--- config.mk ---
export PLATFORM = asap7
export DESIGN_NAME = regfile_mp
export DESIGN_NICKNAME = d
export VERILOG_FILES = /design/src/rtl/regfile_mp.sv
export SDC_FILE = /design/constraint.sdc
export NUM_CORES = 2
export LEC_CHECK = 0
export BUFFER_PORTS_ARGS = -buffer_cell BUFx2_ASAP7_75t_R
export CAP_MARGIN = 20
export CORE_MARGIN = 1
export CORE_UTILIZATION = 55
export CORNER = BC
export DETAILED_ROUTE_END_ITERATION = 10
export GPL_TIMING_DRIVEN = 0
export PLACE_DENSITY = 0.84
export SYNTH_ARGS = -nofsm -noshare
export SYNTH_HDL_FRONTEND = slang
export SYNTH_SLANG_ARGS = --single-unit
--- constraint.sdc ---
# times in ps, capacitances in fF
create_clock -name clk -period 430 [get_ports clk]
set_clock_uncertainty 15 [all_clocks]
set_input_delay 129 -clock clk [delete_from_list [all_inputs] [get_ports clk]]
set_output_delay 129 -clock clk [all_outputs]
set_load 0.5 [all_outputs]
--- src/rtl/regfile_mp.sv ---
// ----------------------------------------------------------------------------
// regfile_mp
//   Multi-ported register file for the CPU datapath. Decode reads operands and
//   allocates destinations; writeback retires results through the write ports.
//
//   Features:
//     - NUM_RD combinational read ports, NUM_WR synchronous write ports
//     - optional same-cycle write-to-read bypass (BYPASS)
//     - optional hardwired-zero register 0 (ZERO_REG)
//     - per-register busy scoreboard (set by alloc, cleared by write)
//     - registered one-cycle pulse flagging colliding write addresses
//
//   Ports:
//     clk          clock, all state updates on the rising edge
//     rst          asynchronous active-low reset
//     ra           packed read addresses, port i at [i*ADDR_SIZE +: ADDR_SIZE]
//     rd           packed read data, port i at [i*WIDTH +: WIDTH]
//     rd_busy      busy flag of the register addressed by each read port
//     wa, wd, we   packed write addresses / data / enables
//     alloc_en     mark alloc_addr busy on the next rising edge
//     alloc_addr   register to mark busy
//     wr_conflict  pulse: two or more enabled writes hit one address last cycle
// ----------------------------------------------------------------------------
module regfile_mp #(
    parameter int WIDTH     = 16,
    parameter int DEPTH     = 32,
    parameter int ADDR_SIZE = $clog2(DEPTH),
    parameter int NUM_RD    = 3,
    parameter int NUM_WR    = 2,
    parameter bit ZERO_REG  = 1'b1,
    parameter bit BYPASS    = 1'b1
) (
    input  logic                        clk,
    input  logic                        rst,
    input  logic [NUM_RD*ADDR_SIZE-1:0] ra,
    output logic [NUM_RD*WIDTH-1:0]     rd,
    output logic [NUM_RD-1:0]           rd_busy,
    input  logic [NUM_WR*ADDR_SIZE-1:0] wa,
    input  logic [NUM_WR*WIDTH-1:0]     wd,
    input  logic [NUM_WR-1:0]           we,
    input  logic                        alloc_en,
    input  logic [ADDR_SIZE-1:0]        alloc_addr,
    output logic                        wr_conflict
);

    // One extra bit so DEPTH itself is representable when DEPTH is a power of two.
    localparam logic [ADDR_SIZE:0] DEPTH_L = (ADDR_SIZE+1)'(DEPTH);

    logic [WIDTH-1:0]     r_regs [DEPTH];
    logic [DEPTH-1:0]     r_busy;
    logic                 r_wrConflict;

    logic [ADDR_SIZE-1:0] w_wrAddr [NUM_WR];
    logic [WIDTH-1:0]     w_wrData [NUM_WR];
    logic [NUM_WR-1:0]    w_wrValid;
    logic                 w_allocValid;
    logic                 w_conflict;

    // An address names real storage only if it is below DEPTH and is not the
    // hardwired zero register. Everything else reads 0 and ignores updates.
    function automatic logic addrOk(input logic [ADDR_SIZE-1:0] a);
        logic inRange;
        logic isZero;
        inRange = ({1'b0, a} < DEPTH_L);
        isZero  = ZERO_REG && (a == '0);
        return inRange && !isZero;
    endfunction

    for (genvar j = 0; j < NUM_WR; j++) begin : g_wrPort
        assign w_wrAddr[j]  = wa[j*ADDR_SIZE +: ADDR_SIZE];
        assign w_wrData[j]  = wd[j*WIDTH +: WIDTH];
        assign w_wrValid[j] = we[j] && addrOk(w_wrAddr[j]);
    end

    assign w_allocValid = alloc_en && addrOk(alloc_addr);

    // Dropped writes (register 0, out of range) never count as collisions.
    always_comb begin
        w_conflict = 1'b0;
        for (int j = 0; j < NUM_WR; j++) begin
            for (int k = j + 1; k < NUM_WR; k++) begin
                if (w_wrValid[j] && w_wrValid[k] && (w_wrAddr[j] == w_wrAddr[k])) begin
                    w_conflict = 1'b1;
                end
            end
        end
    end

    // Storage and scoreboard. Later write ports are applied after earlier ones
    // so the highest index wins on a collision; the alloc update comes last so
    // a newly issued producer overrides a retiring one on the same register.
    always_ff @(posedge clk or negedge rst) begin
        if (!rst) begin
            for (int k = 0; k < DEPTH; k++) begin
                r_regs[k] <= '0;
            end
            r_busy       <= '0;
            r_wrConflict <= 1'b0;
        end else begin
            for (int j = 0; j < NUM_WR; j++) begin
                if (w_wrValid[j]) begin
                    r_regs[w_wrAddr[j]] <= w_wrData[j];
                    r_busy[w_wrAddr[j]] <= 1'b0;
                end
            end
            if (w_allocValid) begin
                r_busy[alloc_addr] <= 1'b1;
            end
            r_wrConflict <= w_conflict;
        end
    end

    assign wr_conflict = r_wrConflict;

    for (genvar i = 0; i < NUM_RD; i++) begin : g_rdPort
        logic [ADDR_SIZE-1:0] w_addr;
        logic                 w_ok;
        logic                 w_hit;
        logic [WIDTH-1:0]     w_bypData;
        logic                 w_allocHit;

        assign w_addr     = ra[i*ADDR_SIZE +: ADDR_SIZE];
        assign w_ok       = addrOk(w_addr);
        assign w_allocHit = w_allocValid && (alloc_addr == w_addr);

        // Scan write ports in ascending order so the last match is the same
        // port that wins the storage update.
        always_comb begin
            w_hit     = 1'b0;
            w_bypData = '0;
            if (BYPASS) begin
                for (int j = 0; j < NUM_WR; j++) begin
                    if (w_wrValid[j] && (w_wrAddr[j] == w_addr)) begin
                        w_hit     = 1'b1;
                        w_bypData = w_wrData[j];
                    end
                end
            end
        end

        // A forwarded write also retires the producer, unless a new producer
        // is being allocated to the same register in this very cycle.
        always_comb begin
            rd[i*WIDTH +: WIDTH] = '0;
            rd_busy[i]           = 1'b0;
            if (w_ok) begin
                rd[i*WIDTH +: WIDTH] = r_regs[w_addr];
                rd_busy[i]           = r_busy[w_addr];
            end
            if (w_hit) begin
                rd[i*WIDTH +: WIDTH] = w_bypData;
                if (!w_allocHit) begin
                    rd_busy[i] = 1'b0;
                end
            end
        end
    end

endmodule

==> results.tsv <==
stage	metric	value	unit
route	WL final	35900	µm
worst_setup_path	Setup Crit Path Kind	primary input to primary output	
worst_setup_path	CP peak stage delay	34	ps
synthesis	Syn Area/Cell	0.124	µm²
sta	unrepaired setup endpoints after global routing	true	
route	ANT nets after route	0	
synthesis	Syn Inst Count	5552	
outcome	status	finished, violations left	
synthesis	top-area cell type share of the netlist area	29.0	%
layout	Layout area overhead	14.1	%
synthesis	yosys synthesis warning count	1	
worst_setup_path	CP Data Arrival Time	357	ps
layout	core utilization of the finished layout	63.5	%
floorplanning	core area	1240	µm²
synthesis	Synth cell types	46	
sta	worst slew pin tran	366	ps
worst_setup_path	CP Launch Type	primary input	
global_routing	M4 usage	25.9	%
route	residual DRC count	0	
sta	final hold vios	0	
synthesis	Seq cells post-synth	528	
worst_setup_path	critical-path cell list	BUFx12f -> BUFx4f -> AND2x4 -> BUFx4f -> AOI221x1 -> AO32x1 -> OA22x2 -> AO222x2 -> BUFx3	
worst_setup_path	critical path capture point type	primary output	
layout	layout cell share with drive strength beyond 1	40.2	%
clock_network	Skew-Pair Late Insertion Delay	79	ps
sta	min Tclk post-route	501	ps
route	total number of vias	76200	
pwr	P_leak	447	nW
pwr	switch share	39.1	%
job	max_cap viols	0	
global_routing	vias in the first global route	59000	
global_routing	GR Util M3	46.4	%
worst_setup_path	Crit-path slowest cell	AO32x1	
sta	Max Slew Vio Count	48	
outcome	failing checks	slew limit, setup timing	
place	PortBufs	85	
sta	min setup slack post-route	-71.3	ps
global_routing	first-pass GRT wire length	45600	µm
worst_setup_path	Worst Path Max Fanout	10	
floorplanning	full die area	1400	µm²
clock_network	clock-pin slew on the worst setup and hold paths	13	ps
synthesis	Seq/Total Area, Yosys	29.0	%
pwr	VDD IR max	0.00546	V
sta	Final period util	117	%
clock_network	hold buffers post-CTS	0	
synthesis	most numerous cell in the Yosys netlist	NAND2x1	
synthesis	Async S/R FF share, synth	100	%
route	number of DRC markers in iteration 0	4657	
layout	NumNets Final	6408	
sta	Min Hold Slack	40.6	ps
pwr	power density over cell area	11200	nW/µm²
global_routing	global route overflow	0	
clock_network	Clock Sinks	528	
layout	Antenna Diode Count	0	
pwr	Clk network pwr share	15.8	%
clock_network	CTS tree	done	
layout	Layout fillers	6040	
place	post-place instance area	735	µm²
global_routing	pin count of the biggest net entering global routing	122	
floorplanning	Die Span Y	37.4	µm
clock_network	CTS max path bufs	3	
layout	fin area	788	µm²
route	drt pass-1 iters	8	
clock_network	CTS buffer count	28	
synthesis	most instantiated cells after synthesis	608 x NAND2x1, 565 x BUFx2, 555 x OA211x2, 528 x DFFASRHQNx1, 528 x OA21x2	
floorplanning	I/O Pins	119	
global_routing	GRT Resource Usage Total	28.8	%
global_routing	GRT busiest layer	M2	
synthesis	mapped cell area	691	µm²
clock_network	Root Buffer	BUFx8	
sta	Fmax	1990	MHz
floorplanning	Die X	37.4	µm
floorplanning	row count	130	
place	final estimated routing congestion in global placement	0.926	
worst_setup_path	most frequent CP cell	BUFx4f	
synthesis	Yosys top cell by area	DFFASRHQNx1	
worst_setup_path	Critical Path RT	286	ps
clock_network	CTS H-Tree Depth	1	
sta	Slew headroom	-14.5	%
route	WL/cell	5.37	µm
place	Final HPWL DP	26300	µm
place	setup slack at placement	-95.1	ps
pwr	Seq pwr share	38.0	%
pwr	Int Pwr	0.00540	W
pwr	switching power	0.00346	W
pwr	Comb pwr share	46.2	%
sta	final setup vio count	51	
synthesis	ranking of synthesized cells by area	DFFASRHQNx1 29%, AO221x1 9.7%, OA211x2 9.4%, OA21x2 7.8%, NAND2x1 7.7%	
synthesis	predominant post-synthesis flop cell	DFFASRHQNx1	
floorplanning	Initial Util	55.7	%
global_routing	M2 Use GR	50.7	%
route	vias per std cell	11.4	
worst_hold_path	Tightest Hold Check Type	primary input to async pin	
what timing repair did:
item | 4_1_cts | 5_1_grt
resized for setup | 701 | 76
setup buffers | 80 | 21
cloned | 36 | 7
pin swaps | 136 | 81
setup endpoints to repair | 51 | 51
through the flow:
| stage | power, W | setup TNS [ps] | cells |
|---|---|---|---|
| after global routing | 0.00882 | -2646 | 6684 |
| after global placement | 0.00704 | -210467 | 6490 |
| after detailed placement | 0.00703 | -3943 | 6494 |
| after CTS | 0.00854 | -2300 | 6657 |
| after floorplan | 0.00614 | -248 | 6079 |
| final | 0.00886 | -2926 | 6684 |
power by group through the flow:
stage	Sequential (W)	Clock (W)	Combinational, W
after global placement	0.00339	0	0.00366
after floorplan	0.00301	0	0.00313
final	0.00337	0.00140	0.00410
after detailed placement	0.00330	0	0.00372
after CTS	0.00328	0.00138	0.00388
after global routing	0.00332	0.00142	0.00408
layout by cell type (no fill, tap or decap), types with 10 or more instances in the layout:
cell type	n
NAND2x1	598
OA211x2	555
OA21x2	528
DFFASRHQNx1	528
TIEHIx1	528
AO221x1	452
NOR2x1	449
BUFx2	429
INVx1	357
AO21x1	294
AND2x2	294
OR3x1	200
BUFx3	171
BUFx6f	123
AND3x1	115
BUFx12f	108
BUFx4f	61
AO32x1	58
AOI21x1	58
AO222x2	42
AOI22x1	42
XNOR2x2	39
OR4x1	37
OR2x2	28
AOI211x1	28
BUFx16f	26
AOI221x1	15
AO31x2	15
AND3x2	13
AND2x4	12
AO22x1	11
AND4x1	11
XOR2x2	10
NAND2x2	10
AO221x2	10
layout make-up:
cell class | count | area (µm²) | share of cell area (%)
clock buffer | 44 | 10.9 | 1.38
clock inverter | 3 | 0.525 | 0.0666
tie | 528 | 23.1 | 2.93
tap | 326 | 9.51 | 1.21
sequential | 528 | 200 | 25.4
timing repair buffer | 232 | 27.0 | 3.43
inverter | 368 | 16.3 | 2.07
multi-input combinational | 3992 | 426 | 54.1
buffer | 663 | 74.5 | 9.46
per-layer routing:
metal  wire (µm)  up-vias
M7           307        -
M6          1690      241
M5          4440     1279
M4          9230     4345
M3         13000    13300
M2          7160    35800
M1             -    21200
registers in the layout, indices dropped and copies added (netlist names):
name and cells:
r_busy 31, r_regs 496, wr_conflict 1
path summary, 6_finish.rpt:
kind	start	endpoint	slack [ps]	depth (start not counted)
max in group asynchronous	rst	r_regs[190]	40	3
setup / recovery	ra[11]	rd[43]	-71	9
min in group clk	r_regs[462]	r_regs[462]	41	2
hold / removal	rst	r_regs[421]	41	1
setup reg to reg	r_regs[482]	r_regs[482]	281	4
hold reg to reg	r_regs[462]	r_regs[462]	41	2
critical path: cells and delay by family:
kind	cells	cell delay [ps]
AO/OA/AOI/OAI	4	108
buffers and inverters	4	78
AND/OR/NAND/NOR	1	23
kinds of logic after synthesis:
group / count (synthesis) / synth area share (%)
AO/OA/AOI/OAI: 2148 / 37.2
AND/OR/NAND/NOR: 1794 / 23.0
buffers and inverters: 1031 / 9.71
flip-flops: 528 / 29.0
XOR/XNOR: 50 / 1.16
other: 1 / 0.00633
Note: power is estimated with default switching activity, not from simulation.
